This design was run with modified .lib files in place of the original ASAP7 PDK's. Gate delays, capacitances and power were changed (see the excerpt below), so these are not the results of the original ASAP7. The PDK's .lef, .gds and wire RC files are unchanged.

==> config.mk <==
export PLATFORM = asap7
export DESIGN_NAME = frac_n_divider
export DESIGN_NICKNAME = d
export VERILOG_FILES = /design/src/rtl/frac_n_divider.sv
export SDC_FILE = /design/constraint.sdc
export NUM_CORES = 1
export LEC_CHECK = 0
export ABC_AREA = 1
export BUFFER_PORTS_ARGS = -buffer_cell BUFx3_ASAP7_75t_R
export CAP_MARGIN = 10
export CORE_ASPECT_RATIO = 0.5
export CORE_MARGIN = 2
export CORE_UTILIZATION = 53
export CORNER = TC
export CTS_BUF_LIST = BUFx4_ASAP7_75t_R BUFx8_ASAP7_75t_R
export DETAILED_ROUTE_END_ITERATION = 8
export PLACE_DENSITY = 0.83
export SYNTH_ARGS = -nofsm -noshare
export SYNTH_HDL_FRONTEND = slang
export SYNTH_SLANG_ARGS = --single-unit
export TC_NLDM_LIB_FILES = /design/modified/asap7sc7p5t_AO_RVT_TT_nldm_211120.lib /design/modified/asap7sc7p5t_INVBUF_RVT_TT_nldm_220122.lib /design/modified/asap7sc7p5t_OA_RVT_TT_nldm_211120.lib /design/modified/asap7sc7p5t_SIMPLE_RVT_TT_nldm_211120.lib /design/modified/asap7sc7p5t_SEQ_RVT_TT_nldm_220123.lib
==> constraint.sdc <==
# times in ps, capacitances in fF
create_clock -name clk -period 244 [get_ports clk]
set_input_delay 12.2 -clock clk [delete_from_list [all_inputs] [get_ports clk]]
set_output_delay 12.2 -clock clk [all_outputs]
set_load 3 [all_outputs]
==> src/rtl/frac_n_divider.sv <==
// Fractional-N clock divider controller: divides clk by a per-period integer N
// dithered by a first-order accumulator so that the mean N tracks ratio/16.
module frac_n_divider #(
  parameter int IW    = 4,
  parameter int FW    = 4,
  parameter int NMIN  = 2,
  parameter int N_RST = 3
) (
  input  logic                 clk,
  input  logic                 rst,
  input  logic                 en,
  input  logic [IW+FW-1:0]     ratio,
  output logic [IW-1:0]        n,
  output logic                 div_pulse,
  output logic                 div_clk,
  output logic                 ratio_err
);

  typedef enum logic [1:0] {IDLE, LOAD, COUNT} state_t;

  localparam logic [IW:0] NMIN_W = NMIN[IW:0];
  localparam logic [IW:0] NMAX_W = {1'b0, {IW{1'b1}}};

  state_t          state_reg, state_next;
  logic [IW-1:0]   cnt_reg, cnt_next;
  logic [IW-1:0]   n_reg, n_next;
  logic [FW-1:0]   acc_reg, acc_next;
  logic            err_reg, err_next;

  logic [FW:0]     sum;
  logic [IW:0]     n_raw;
  logic [IW-1:0]   n_load;
  logic            err_load;

  // Accumulator carry bumps the integer part; result clamped to the legal range.
  always_comb begin
    sum   = {1'b0, acc_reg} + {1'b0, ratio[FW-1:0]};
    n_raw = {1'b0, ratio[IW+FW-1:FW]} + {{IW{1'b0}}, sum[FW]};
    if (n_raw < NMIN_W) begin
      n_load   = NMIN_W[IW-1:0];
      err_load = 1'b1;
    end else if (n_raw > NMAX_W) begin
      n_load   = NMAX_W[IW-1:0];
      err_load = 1'b1;
    end else begin
      n_load   = n_raw[IW-1:0];
      err_load = 1'b0;
    end
  end

  always_comb begin
    state_next = state_reg;
    cnt_next   = cnt_reg;
    n_next     = n_reg;
    acc_next   = acc_reg;
    err_next   = err_reg;
    if (!en) begin
      state_next = IDLE;
      cnt_next   = '0;
    end else begin
      case (state_reg)
        IDLE:  state_next = LOAD;
        LOAD:  state_next = COUNT;
        COUNT: begin
          if (cnt_reg == IW'(1)) state_next = LOAD;
          else                   cnt_next   = cnt_reg - IW'(1);
        end
        default: state_next = IDLE;
      endcase
      // Every transition into LOAD commits the next period's divide value.
      if (state_next == LOAD) begin
        acc_next = sum[FW-1:0];
        n_next   = n_load;
        err_next = err_load;
        cnt_next = n_load - IW'(1);
      end
    end
  end

  always_ff @(posedge clk or posedge rst) begin
    if (rst) begin
      state_reg <= IDLE;
      cnt_reg   <= '0;
      n_reg     <= N_RST[IW-1:0];
      acc_reg   <= '0;
      err_reg   <= 1'b0;
    end else begin
      state_reg <= state_next;
      cnt_reg   <= cnt_next;
      n_reg     <= n_next;
      acc_reg   <= acc_next;
      err_reg   <= err_next;
    end
  end

  // LOAD holds cnt at N-1 and COUNT walks N-1..1, so cycle k of COUNT has cnt=N-k;
  // high while k < ceil(N/2), i.e. cnt > floor(N/2).
  assign div_pulse = (state_reg == LOAD);
  assign div_clk   = (state_reg == LOAD) ||
                     ((state_reg == COUNT) && (cnt_reg > (n_reg >> 1)));
  assign n         = n_reg;
  assign ratio_err = err_reg;

endmodule

==> asap7_excerpts/config.mk <==
# Some lines of asap7/config.mk
# The design's config.mk overrides what is set with ?=.
export DONT_USE_CELLS          = *x1p*_ASAP7* *xp*_ASAP7*
export DONT_USE_CELLS          += SDF* ICG*
export MIN_ROUTING_LAYER       ?= M2
export MIN_CLK_ROUTING_LAYER   ?= M4
export MAX_ROUTING_LAYER       ?= M7
==> asap7_excerpts/tech.lef <==
# Some lines of asap7/lef/asap7_tech_1x_201209.lef
LAYER M1
  TYPE ROUTING ;
  DIRECTION VERTICAL ;
  PITCH 0.036 ;
  WIDTH 0.018 ;
END M1
LAYER M2
  TYPE ROUTING ;
  DIRECTION HORIZONTAL ;
  WIDTH 0.018 ;
  PITCH 0.045 0.036 ;
END M2
LAYER M3
  TYPE ROUTING ;
  DIRECTION VERTICAL ;
  PITCH 0.036 ;
  WIDTH 0.018 ;
END M3
LAYER M4
  TYPE ROUTING ;
  DIRECTION HORIZONTAL ;
  PITCH 0.048 ;
  WIDTH 0.024 ;
END M4
LAYER M5
  TYPE ROUTING ;
  DIRECTION VERTICAL ;
  PITCH 0.048 ;
  WIDTH 0.024 ;
END M5
LAYER M6
  TYPE ROUTING ;
  DIRECTION HORIZONTAL ;
  PITCH 0.064 ;
  WIDTH 0.032 ;
END M6
LAYER M7
  TYPE ROUTING ;
  DIRECTION VERTICAL ;
  PITCH 0.064 ;
  WIDTH 0.032 ;
  TYPE ROUTING ;
  DIRECTION VERTICAL ;
END M7
# Some lines of asap7/lef/asap7sc7p5t_28_R_1x_220121a.lef
SITE asap7sc7p5t
  CLASS CORE ;
  SIZE 0.054 BY 0.270 ;
END asap7sc7p5t
==> asap7_excerpts/setRC.tcl <==
# Some lines of asap7/setRC.tcl
# Resistance in kohm and capacitance in fF, per um of wire. Final timing uses extracted values instead.
set_layer_rc -layer M2 -resistance 4.62311E-02 -capacitance 1.84542E-01
set_layer_rc -layer M3 -resistance 3.63251E-02 -capacitance 1.53955E-01
set_layer_rc -layer M4 -resistance 2.03083E-02 -capacitance 1.89434E-01
set_layer_rc -layer M5 -resistance 1.93005E-02 -capacitance 1.71593E-01
set_layer_rc -layer M6 -resistance 1.18619E-02 -capacitance 1.76146E-01
set_layer_rc -layer M7 -resistance 1.25311E-02 -capacitance 1.47030E-01
set_wire_rc -signal -resistance 3.23151E-02 -capacitance 1.73323E-01
set_wire_rc -clock -resistance 5.13971E-02 -capacitance 1.44549E-01
==> asap7_excerpts/modified/cells.lib <==
/* modified .lib (not the original values) */
/* An excerpt, not the whole library; the values are the modified ones that the flow read. It holds,
   for a selection of cell families, the type with the most instances after synthesis. It also
   covers part of the worst setup path after layout. Some of that path's arcs have their delay
   table, with only the index points near the path's slews and loads. Of an arc's conditions, only
   those that set its delay on the path are kept. The other tables are samples, cut to their first
   index points. Units and nominal conditions, the same in each file, are given once. Other cells,
   attributes and tables are omitted. */
/* /design/modified/asap7sc7p5t_AO_RVT_TT_nldm_211120.lib (modified) */
library (asap7sc7p5t_AO_RVT_TT_nldm_211120) {
  delay_model : table_lookup;
  capacitive_load_unit (1,ff);
  leakage_power_unit : "1pW";
  time_unit : "1ps";
  voltage_unit : "1V";
  nom_voltage : 0.7;
  lu_table_template (delay_template_7x7_x1) {
    variable_1 : input_net_transition;
    variable_2 : total_output_net_capacitance;
  }
  cell (AO21x1_ASAP7_75t_R) {
    area : 0.08748;
    leakage_power () {
      value : 93.4264;
    }
    pin (Y) {
      direction : output;
      function : "(A1 * A2) + (B)";
    }
    pin (A1) {
      direction : input;
      capacitance : 0.478181;
      rise_capacitance : 0.478181;
      fall_capacitance : 0.470832;
    }
    pin (A2) {
      direction : input;
      capacitance : 0.490217;
      rise_capacitance : 0.490217;
      fall_capacitance : 0.489865;
    }
    pin (B) {
      direction : input;
      capacitance : 0.490834;
      rise_capacitance : 0.485479;
      fall_capacitance : 0.490834;
    }
  }
  cell (AO21x2_ASAP7_75t_R) {
    area : 0.10206;
    pin (Y) {
      direction : output;
      function : "(A1 * A2) + (B)";
      timing () {
        related_pin : "B";
        timing_sense : positive_unate;
        timing_type : combinational;
        when : "(!A1 * A2)";
        cell_fall (delay_template_7x7_x1) {
          index_1 ("5, 10");
          index_2 ("1.44, 2.88");
          values ( \
            "30.9509, 35.2016", \
            "32.488, 36.7371" \
          );
        }
      }
    }
    pin (A1) {
      direction : input;
      capacitance : 0.478452;
      rise_capacitance : 0.478452;
      fall_capacitance : 0.471939;
    }
    pin (A2) {
      direction : input;
      capacitance : 0.491748;
      rise_capacitance : 0.491748;
      fall_capacitance : 0.491402;
    }
    pin (B) {
      direction : input;
      capacitance : 0.492304;
      rise_capacitance : 0.486077;
      fall_capacitance : 0.492304;
    }
  }
}
/* /design/modified/asap7sc7p5t_INVBUF_RVT_TT_nldm_220122.lib (modified) */
library (asap7sc7p5t_INVBUF_RVT_TT_nldm_211120) {
  lu_table_template (delay_template_7x7_x1) {
    variable_1 : input_net_transition;
    variable_2 : total_output_net_capacitance;
  }
  power_lut_template (power_template_7x7_x1) {
    variable_1 : input_transition_time;
    variable_2 : total_output_net_capacitance;
  }
  cell (BUFx12f_ASAP7_75t_R) {
    area : 0.26244;
    leakage_power () {
      value : 532.054;
    }
    pin (Y) {
      direction : output;
      function : "A";
      timing () {
        related_pin : "A";
        timing_sense : positive_unate;
        timing_type : combinational;
        cell_rise (delay_template_7x7_x1) {
          index_1 ("5, 10, 20");
          index_2 ("5.76, 11.52");
          values ( \
            "13.0601, 15.2867", \
            "14.5865, 16.8104", \
            "17.3668, 19.5801" \
          );
        }
      }
    }
    pin (A) {
      direction : input;
      capacitance : 1.89773;
      rise_capacitance : 1.89773;
      fall_capacitance : 1.89654;
    }
  }
  cell (INVx1_ASAP7_75t_R) {
    area : 0.04374;
    leakage_power () {
      value : 37.3459;
    }
    pin (Y) {
      direction : output;
      function : "!A";
      timing () {
        related_pin : "A";
        timing_sense : negative_unate;
        timing_type : combinational;
        cell_fall (delay_template_7x7_x1) {
          index_1 ("20, 40, 80");
          index_2 ("1.44, 2.88");
          values ( \
            "10.0307, 13.8013", \
            "13.367, 18.4374", \
            "17.7884, 24.8974" \
          );
        }
      }
      internal_power () {
        related_pin : "A";
        rise_power (power_template_7x7_x1) {
          index_1 ("5, 10, 20");
          index_2 ("0.72, 1.44, 2.88");
          values ( \
            "0.145891, 0.149708, 0.152287", \
            "0.139484, 0.143086, 0.144188", \
            "0.137238, 0.139514, 0.14404" \
          );
        }
      }
    }
    pin (A) {
      direction : input;
      capacitance : 0.464946;
      rise_capacitance : 0.464946;
      fall_capacitance : 0.464735;
    }
  }
}
/* /design/modified/asap7sc7p5t_OA_RVT_TT_nldm_211120.lib (modified) */
library (asap7sc7p5t_OA_RVT_TT_nldm_211120) {
  lu_table_template (delay_template_7x7_x1) {
    variable_1 : input_net_transition;
    variable_2 : total_output_net_capacitance;
  }
  cell (OAI21x1_ASAP7_75t_R) {
    area : 0.11664;
    leakage_power () {
      value : 100.861;
    }
    pin (Y) {
      direction : output;
      function : "(!A1 * !A2) + (!B)";
      timing () {
        related_pin : "B";
        timing_sense : negative_unate;
        timing_type : combinational;
        when : "(!A1 * A2)";
        cell_fall (delay_template_7x7_x1) {
          index_1 ("5, 10, 20, 40");
          index_2 ("1.44, 2.88");
          values ( \
            "8.52382, 11.9489", \
            "9.74365, 13.2035", \
            "12.3052, 15.8859", \
            "15.9437, 20.5512" \
          );
        }
      }
    }
    pin (A1) {
      direction : input;
      capacitance : 0.923292;
      rise_capacitance : 0.923292;
      fall_capacitance : 0.910552;
    }
    pin (A2) {
      direction : input;
      capacitance : 0.790573;
      rise_capacitance : 0.790573;
      fall_capacitance : 0.79051;
    }
    pin (B) {
      direction : input;
      capacitance : 1.03807;
      rise_capacitance : 1.0363;
      fall_capacitance : 1.03807;
    }
  }
}
/* /design/modified/asap7sc7p5t_SIMPLE_RVT_TT_nldm_211120.lib (modified) */
library (asap7sc7p5t_SIMPLE_RVT_TT_nldm_211120) {
  lu_table_template (delay_template_7x7_x1) {
    variable_1 : input_net_transition;
    variable_2 : total_output_net_capacitance;
  }
  power_lut_template (power_template_7x7_x1) {
    variable_1 : input_transition_time;
    variable_2 : total_output_net_capacitance;
  }
  cell (AND2x2_ASAP7_75t_R) {
    area : 0.08748;
    leakage_power () {
      value : 146.79;
    }
    pin (Y) {
      direction : output;
      function : "(A * B)";
      timing () {
        related_pin : "A";
        timing_sense : positive_unate;
        timing_type : combinational;
        cell_fall (delay_template_7x7_x1) {
          index_1 ("5, 10, 20, 40");
          index_2 ("1.44, 2.88");
          values ( \
            "23.9903, 27.7487", \
            "26.07, 29.9444", \
            "30.5035, 34.2378", \
            "38.4722, 42.314" \
          );
        }
      }
    }
    pin (A) {
      direction : input;
      capacitance : 0.463993;
      rise_capacitance : 0.463993;
      fall_capacitance : 0.451299;
    }
    pin (B) {
      direction : input;
      capacitance : 0.505269;
      rise_capacitance : 0.504984;
      fall_capacitance : 0.505269;
    }
  }
  cell (FAx1_ASAP7_75t_R) {
    area : 0.20412;
    leakage_power () {
      value : 103.973;
    }
    pin (CON) {
      direction : output;
      function : "(!A * !B) + (!A * !CI) + (!B * !CI)";
      timing () {
        related_pin : "A";
        timing_sense : negative_unate;
        timing_type : combinational;
        when : "(B * !CI)";
        cell_rise (delay_template_7x7_x1) {
          index_1 ("10, 20");
          index_2 ("0.72, 1.44");
          values ( \
            "15.7858, 20.1012", \
            "17.9577, 22.2677" \
          );
        }
      }
    }
    pin (SN) {
      direction : output;
      function : "(A * B * !CI) + (A * !B * CI) + (!A * B * CI) + (!A * !B * !CI)";
    }
    pin (A) {
      direction : input;
      capacitance : 1.84523;
      rise_capacitance : 1.84152;
      fall_capacitance : 1.84523;
    }
    pin (B) {
      direction : input;
      capacitance : 2.01668;
      rise_capacitance : 2.01582;
      fall_capacitance : 2.01668;
    }
    pin (CI) {
      direction : input;
      capacitance : 1.5094;
      rise_capacitance : 1.50722;
      fall_capacitance : 1.5094;
    }
  }
  cell (NAND2x1_ASAP7_75t_R) {
    area : 0.08748;
    leakage_power () {
      value : 74.8131;
    }
    pin (Y) {
      direction : output;
      function : "(!A) + (!B)";
      timing () {
        related_pin : "B";
        timing_sense : negative_unate;
        timing_type : combinational;
        cell_rise (delay_template_7x7_x1) {
          index_1 ("5, 10, 20, 40, 80");
          index_2 ("0.72, 1.44, 2.88");
          values ( \
            "7.07196, 9.64538, 14.569", \
            "8.53608, 11.0616, 15.9955", \
            "11.1791, 14.0951, 19.0273", \
            "14.9318, 18.9103, 25.1044", \
            "20.2883, 25.7851, 34.1762" \
          );
        }
      }
      internal_power () {
        related_pin : "B";
        rise_power (power_template_7x7_x1) {
          index_1 ("5, 10");
          index_2 ("0.72, 1.44, 2.88");
          values ( \
            "0.12991, 0.135077, 0.139263", \
            "0.124799, 0.128848, 0.133531" \
          );
        }
      }
    }
    pin (A) {
      direction : input;
      capacitance : 0.722834;
      rise_capacitance : 0.722834;
      fall_capacitance : 0.696399;
    }
    pin (B) {
      direction : input;
      capacitance : 0.722942;
      rise_capacitance : 0.721855;
      fall_capacitance : 0.722942;
    }
  }
  cell (NOR2x1_ASAP7_75t_R) {
    area : 0.08748;
    leakage_power () {
      value : 77.9597;
    }
    pin (Y) {
      direction : output;
      function : "(!A * !B)";
      timing () {
        related_pin : "B";
        timing_sense : negative_unate;
        timing_type : combinational;
        cell_fall (delay_template_7x7_x1) {
          index_1 ("20, 40, 80");
          index_2 ("0.72, 1.44, 2.88");
          values ( \
            "8.8784, 11.2739, 15.0989", \
            "11.6115, 14.8765, 19.9153", \
            "15.3432, 19.73, 26.6793" \
          );
        }
      }
    }
    pin (A) {
      direction : input;
      capacitance : 0.971319;
      rise_capacitance : 0.934831;
      fall_capacitance : 0.971319;
    }
    pin (B) {
      direction : input;
      capacitance : 0.986665;
      rise_capacitance : 0.986665;
      fall_capacitance : 0.984269;
    }
  }
  cell (OR3x1_ASAP7_75t_R) {
    area : 0.08748;
    leakage_power () {
      value : 88.9079;
    }
    pin (Y) {
      direction : output;
      function : "(A) + (B) + (C)";
      timing () {
        related_pin : "A";
        timing_sense : positive_unate;
        timing_type : combinational;
        cell_rise (delay_template_7x7_x1) {
          index_1 ("5, 10");
          index_2 ("0.72, 1.44, 2.88");
          values ( \
            "12.5064, 15.3831, 20.8499", \
            "14.0816, 16.9528, 22.4282" \
          );
        }
      }
    }
    pin (A) {
      direction : input;
      capacitance : 0.585594;
      rise_capacitance : 0.585594;
      fall_capacitance : 0.583518;
    }
    pin (B) {
      direction : input;
      capacitance : 0.547531;
      rise_capacitance : 0.536326;
      fall_capacitance : 0.547531;
    }
    pin (C) {
      direction : input;
      capacitance : 0.547815;
      rise_capacitance : 0.535563;
      fall_capacitance : 0.547815;
    }
  }
  cell (TIEHIx1_ASAP7_75t_R) {
    area : 0.04374;
    leakage_power () {
      value : 0.613783;
    }
    pin (H) {
      direction : output;
      function : "1";
    }
  }
  cell (XOR2x2_ASAP7_75t_R) {
    area : 0.16038;
    leakage_power () {
      value : 229.723;
    }
    pin (Y) {
      direction : output;
      function : "(A * !B) + (!A * B)";
      timing () {
        related_pin : "A";
        timing_sense : positive_unate;
        timing_type : combinational;
        when : "!B";
        cell_rise (delay_template_7x7_x1) {
          index_1 ("5, 10, 20");
          index_2 ("1.44, 2.88, 5.76");
          values ( \
            "24.4132, 28.5535, 35.6494", \
            "25.6916, 29.8292, 36.9249", \
            "28.0622, 32.1804, 39.2514" \
          );
        }
      }
    }
    pin (A) {
      direction : input;
      capacitance : 0.755086;
      rise_capacitance : 0.688101;
      fall_capacitance : 0.755086;
    }
    pin (B) {
      direction : input;
      capacitance : 0.797065;
      rise_capacitance : 0.797065;
      fall_capacitance : 0.790756;
    }
  }
}
/* /design/modified/asap7sc7p5t_SEQ_RVT_TT_nldm_220123.lib (modified) */
library (asap7sc7p5t_SEQ_RVT_TT_nldm_220123) {
  lu_table_template (delay_template_7x7) {
    variable_1 : input_net_transition;
    variable_2 : total_output_net_capacitance;
  }
  power_lut_template (passive_power_template_7x1) {
    variable_1 : input_transition_time;
  }
  cell (DFFASRHQNx1_ASAP7_75t_R) {
    area : 0.37908;
    leakage_power () {
      value : 204.874;
    }
    pin (QN) {
      direction : output;
      function : "IQN";
      timing () {
        related_pin : "CLK";
        timing_sense : non_unate;
        timing_type : rising_edge;
        cell_rise (delay_template_7x7) {
          index_1 ("5, 10, 20");
          index_2 ("0.72, 1.44, 2.88, 5.76");
          values ( \
            "44.106, 48.5664, 55.9014, 68.0335", \
            "45.5892, 50.0482, 57.3881, 69.521", \
            "48.4748, 52.9487, 60.2808, 72.4094" \
          );
        }
      }
    }
    pin (CLK) {
      direction : input;
      capacitance : 0.328658;
      rise_capacitance : 0.328658;
      fall_capacitance : 0.327378;
      internal_power () {
        when : "(!D * !RESETN * !SETN * !QN)";
        rise_power (passive_power_template_7x1) {
          index_1 ("5, 10, 20");
          values ( \
            "0.339108, 0.335417, 0.32922" \
          );
        }
      }
    }
    pin (D) {
      direction : input;
      capacitance : 0.398792;
      rise_capacitance : 0.398792;
      fall_capacitance : 0.396716;
    }
    pin (RESETN) {
      direction : input;
      capacitance : 0.525251;
      rise_capacitance : 0.525251;
      fall_capacitance : 0.5235;
    }
    pin (SETN) {
      direction : input;
      capacitance : 0.766409;
      rise_capacitance : 0.76484;
      fall_capacitance : 0.766409;
    }
    ff (IQN,IQNN) {
      clear : "!SETN";
      clocked_on : "CLK";
      next_state : "!D";
      preset : "!RESETN";
    }
  }
}
The following results are with the modified .lib, not the original.
-- Cells and area after synthesis, for the excerpt's cell types
- instances and area (cell ; number ; area of all instances (µm²)):
    INVx1 ; 33 ; 1.443
    NAND2x1 ; 25 ; 2.187
    DFFASRHQNx1 ; 15 ; 5.686
    NOR2x1 ; 12 ; 1.050
    OAI21x1 ; 11 ; 1.283
    AO21x1 ; 7 ; 0.612
    XOR2x2 ; 5 ; 0.802
    AO21x2 ; 5 ; 0.510
    FAx1 ; 2 ; 0.408
    AND2x2 ; 2 ; 0.175
    OR3x1 ; 2 ; 0.175
    BUFx12f ; 1 ; 0.262
    TIEHIx1 ; 1 ; 0.044
    types not in the excerpt (14) ; 20 ; 2.537
    total ; 141 ; 17.175

-- Slew, load and delay along the final worst setup path
Extracted parasitics: loads include the wires, and delays are computed at the effective capacitance, not at the whole load.
- path type: reg-to-reg
- launch clock arrival: 40.4 ps
- arcs (cell ; timing arc ; edges ; wire delay to the input (ps) ; slew at the input (ps) ; fanout ; load (fF) ; arc delay (ps) ; output arrival (ps)):
    DFFASRHQNx1 ; CLK to QN ; rise to rise ; 0.0 ; 13.9 ; 2 ; 1.61 ; 52.0 ; 92.4
    NOR2x1 ; B to Y ; rise to fall ; 0.2 ; 24.1 ; 1 ; 1.87 ; 13.2 ; 105.7
    FAx1 ; A to CON ; fall to rise ; 0.1 ; 14.5 ; 2 ; 1.27 ; 20.0 ; 125.9
    INVx1 ; A to Y ; rise to fall ; 0.0 ; 31.4 ; 2 ; 1.64 ; 12.5 ; 138.4
    NAND2x1 ; B to Y ; fall to rise ; 0.1 ; 14.1 ; 1 ; 0.77 ; 9.8 ; 148.3
    NAND2x1 ; B to Y ; rise to fall ; 0.1 ; 11.3 ; 1 ; 1.05 ; 7.9 ; 156.3
    OAI21x1 ; A1 to Y ; fall to rise ; 0.1 ; 9.3 ; 4 ; 3.80 ; 19.4 ; 175.8
    NOR3x1 ; C to Y ; rise to fall ; 0.2 ; 33.2 ; 3 ; 2.40 ; 20.7 ; 196.8
    NAND2x1 ; B to Y ; fall to rise ; 0.1 ; 22.7 ; 2 ; 1.70 ; 15.6 ; 212.5
    OAI21x1 ; B to Y ; rise to fall ; 0.1 ; 18.4 ; 3 ; 2.33 ; 14.1 ; 226.7
    AND2x2 ; A to Y ; fall to fall ; 0.1 ; 17.4 ; 1 ; 0.71 ; 27.4 ; 254.2
    AO21x2 ; B to Y ; fall to fall ; 0.1 ; 9.0 ; 1 ; 0.50 ; 29.4 ; 283.7
- arrival: 283.7 ps
- data required time: 280.8 ps
- setup slack: -2.9 ps

The following results are with the modified .lib, not the original.
==> impl_results.md <==
- Status: complete, but fails checks
- Violated checks: negative setup slack
- RSZ-0062 raised after global routing: yes
- Placeable core area: 30.2 um^2
- Gate Count Post-Synth: 141
- Power per cell area: 19,900 nW/um^2
- Routed via count: 1,193
- Sink Count: 15
- Worst Hold Class: primary input to asynchronous set/reset pin
- Vias in the first global route: 1,259
- Final setup vio count: 3
- Dpl cell area: 20.4 um^2
- Max Freq: 4050 MHz
- Die width: 12.1 um
- HPWL after DPL: 248 um
- CP required: 281 ps
- Via/cell ratio: 5.55
- Initial core utilization: 0.569
- Wire length per cell: 1.41 um
- Yosys cell types: 27
- Nets: 201
- Fillers: 159
- CTS tree: built
- Clock tree buffer depth: 2
- Drt first-iter violations: 19
- Clk Latency, worst-skew pair: 41 ps
- Slowest Stage Delay on Critical Path: 52 ps
- Die ar.: 96.7 um^2
- Top cell type's share of synthesized area: 0.331
- Routed WL: 303 um
- Synthesis Warnings: 1
- Slew HR: 0.752
- Worst EP arrival: 284 ps
- Most used cell, CP: NAND2x1
- Cell Area, Synth: 17.2 um^2
- Max VDD drop: 4.04 mV
- DR WL M3: 154 um
- Leak Pwr: 10.8 nW
- Setup CP Type: register to register
- Clk slew on worst S/H paths: 15 ps
- Setup WS post-layout: -2.90 ps
- Synth top area cells: DFFASRHQNx1, NAND2x1, INVx1, OAI21x1, NOR2x1
- Chip height: 8.03 um
- Critical Path End Type: register
- Final core utilization: 0.714
- Htree depth: 1
- Grt total ovfl: 0
- Largest net degree at the start of global routing: 16
- Tmin final: 247 ps
- Area of the multi-input gates: 9.68 um^2
- I/O Buffers: 17
- Design area: 21.6 um^2
- Drt drc: 0
- Synth area leader: DFFASRHQNx1
- First-pass DRT Iterations: 4
- Slowest CP cell: DFFASRHQNx1
- Clock skew: 1.94 ps
- M2 WL: 113 um
- Final Slew Violations: 0
- FF/Latch Area: 5.69 um^2
- Number of I/O pins: 18
- Layout cell share with drive strength beyond 1: 0.326
- Crit-path cells: NOR2x1 -> FAx1 -> INVx1 -> NAND2x1 -> NAND2x1 -> OAI21x1 -> NOR3x1 -> NAND2x1 -> OAI21x1 -> AND2x2 -> AO21x2
- Max-Cap Viols: 0
- Hold Fails Final Rpt: 0
- Number of diodes: 0
- DRT antenna net count: 0
- Seq cells post-synth: 15
- Row count: 14
- Hold slack: 0.0149 ps
- M4 WL: 26 um
- Worst slew pin tran: 79.5 ps
- Syn_area_per_cell: 0.122 um^2
- Maximum fanout along the worst path: 4
- TritonCTS Buffers: 3
- Root buffer cell: BUFx4
- Routability cong.: 0.541
- Seq/Total Area, Yosys: 0.331
- Final worst path period share: 1.01
- Pre-CTS WS: -2.09 ps
- Startpoint Class: register
- First-pass GRT wire length: 541 um
- Syn-to-layout area delta: 25.6%
- Total Routing Usage GR: 0.0412
[area by class of cell]
| cell class | instances | area share |
|---|---|---|
| Clock inverter | 1 | 0.00270 |
| Inverter | 35 | 0.0757 |
| Multi-Input combinational cell | 87 | 0.449 |
| Timing Repair Buffer | 31 | 0.126 |
| Clock buffer | 3 | 0.0142 |
| Tie cell | 15 | 0.0304 |
| Sequential cell | 15 | 0.264 |
| Tap cell | 28 | 0.0379 |
[cell usage in the layout (no fill, tap or decap), drive strengths merged]
cell	count
NOR3	2
OR4	1
TIEHI	15
BUF	34
NAND3	2
FA	2
OR3	2
XOR2	5
OAI22	3
NOR2	13
AO221	1
INV	36
OA22	1
DFFASRHQN	15
OR2	1
OAI21	11
AND2	2
OA21	3
NAND2	26
AO21	12
[where the power goes]
part | internal [W] | total, W | switching, W | leakage [nW]
Clock | 0.0000178 | 0.0000375 | 0.0000197 | 0.270
Sequential | 0.000128 | 0.000144 | 0.0000157 | 1.79
Combinational | 0.000119 | 0.000247 | 0.000128 | 8.70
Total | 0.000265 | 0.000428 | 0.000163 | 10.8
[through the flow]
stage / TNS [ps] / std cells / power [W]
2_1_floorplan: -4.00 / 155 / 0.000339
3_3_place_gp: 0 / 203 / 0.000375
3_5_place_dp: -2.09 / 203 / 0.000379
4_1_cts: 0 / 214 / 0.000428
5_1_grt: -49.2 / 215 / 0.000448
6_report: -4.06 / 215 / 0.000428
[synth_stat cells]
| cell type | count |
|---|---|
| OR2x2 | 1 |
| DFFASRHQNx1 | 15 |
| AO21x1 | 7 |
| AND2x2 | 2 |
| NOR2x2 | 1 |
| OA21x2 | 3 |
| INVx5 | 1 |
| NOR2x1 | 12 |
| BUFx12f | 1 |
| FAx1 | 2 |
| NAND2x1 | 25 |
| INVx1 | 33 |
| TIEHIx1 | 1 |
| OR3x1 | 2 |
| INVx2 | 1 |
| OR4x1 | 1 |
| AO21x2 | 5 |
| OAI21x1 | 11 |
| XOR2x2 | 5 |
| OAI22x1 | 3 |
| NAND2x2 | 1 |
| NOR3x1 | 2 |
| OA22x2 | 1 |
| BUFx2 | 1 |
| AO221x1 | 1 |
| NAND3x1 | 2 |
| BUFx6f | 1 |
[logic make-up (layout without fill, tap and decap cells)]
logic type / after synthesis / in the layout / share of synthesized area
adder cells (fa/ha/maj): 2 / 2 / 0.0238
flip-flops: 15 / 15 / 0.331
buffers and inverters: 38 / 70 / 0.121
XOR/XNOR: 5 / 5 / 0.0467
other: 1 / 15 / 0.00255
AO/OA/AOI/OAI: 31 / 31 / 0.200
AND/OR/NAND/NOR: 49 / 49 / 0.274
[critical path: cells and delay by family, from the launching register on]
| family | cells | cell delay, ps |
|---|---|---|
| AND/OR/NAND/NOR | 6 | 95 |
| AO/OA/AOI/OAI | 3 | 63 |
| flip-flops | 1 | 52 |
| adder cells (fa/ha/maj) | 1 | 20 |
| buffers and inverters | 1 | 13 |
[path summary, 6_finish.rpt]
path,startpoint,end,slack [ps],cells after the start
setup / recovery,acc_reg[0]$_DFFE_PP0P_,n[2]$_DFFE_PP0P_,-3,11
hold / removal,rst,state_reg[1]$_DFF_PP0_,0.01,3
setup reg to reg,acc_reg[0]$_DFFE_PP0P_,n[2]$_DFFE_PP0P_,-3,11
hold reg to reg,n[1]$_DFFE_PP1P_,n[1]$_DFFE_PP1P_,58,2
max in group asynchronous,rst,n[1]$_DFFE_PP1P_,206,3
min in group clk,ratio[0],acc_reg[0]$_DFFE_PP0P_,4,3
[what timing repair did]
action | in CTS | in global routing
gates cloned | 0 | 0
pin swaps | 7 | 9
hold buffers | 3 | 0
setup buffers | 4 | 1
setup endpoints to repair | 2 | 7
endpoints found under the hold margin | 20 | 0
gates resized for setup | 1 | 0
[layer usage]
layer | vias to the layer above | share of wire | track usage
M1 | 499 | - | -
M2 | 632 | 0.37 | 0.0828
M3 | 50 | 0.51 | 0.0888
M4 | 12 | 0.086 | 0.0165
M5 | 0 | 0.030 | 0.0101
M6 | 0 | 0 | 0
M7 | - | 0 | 0
Note: power is estimated with default switching activity, not from simulation.
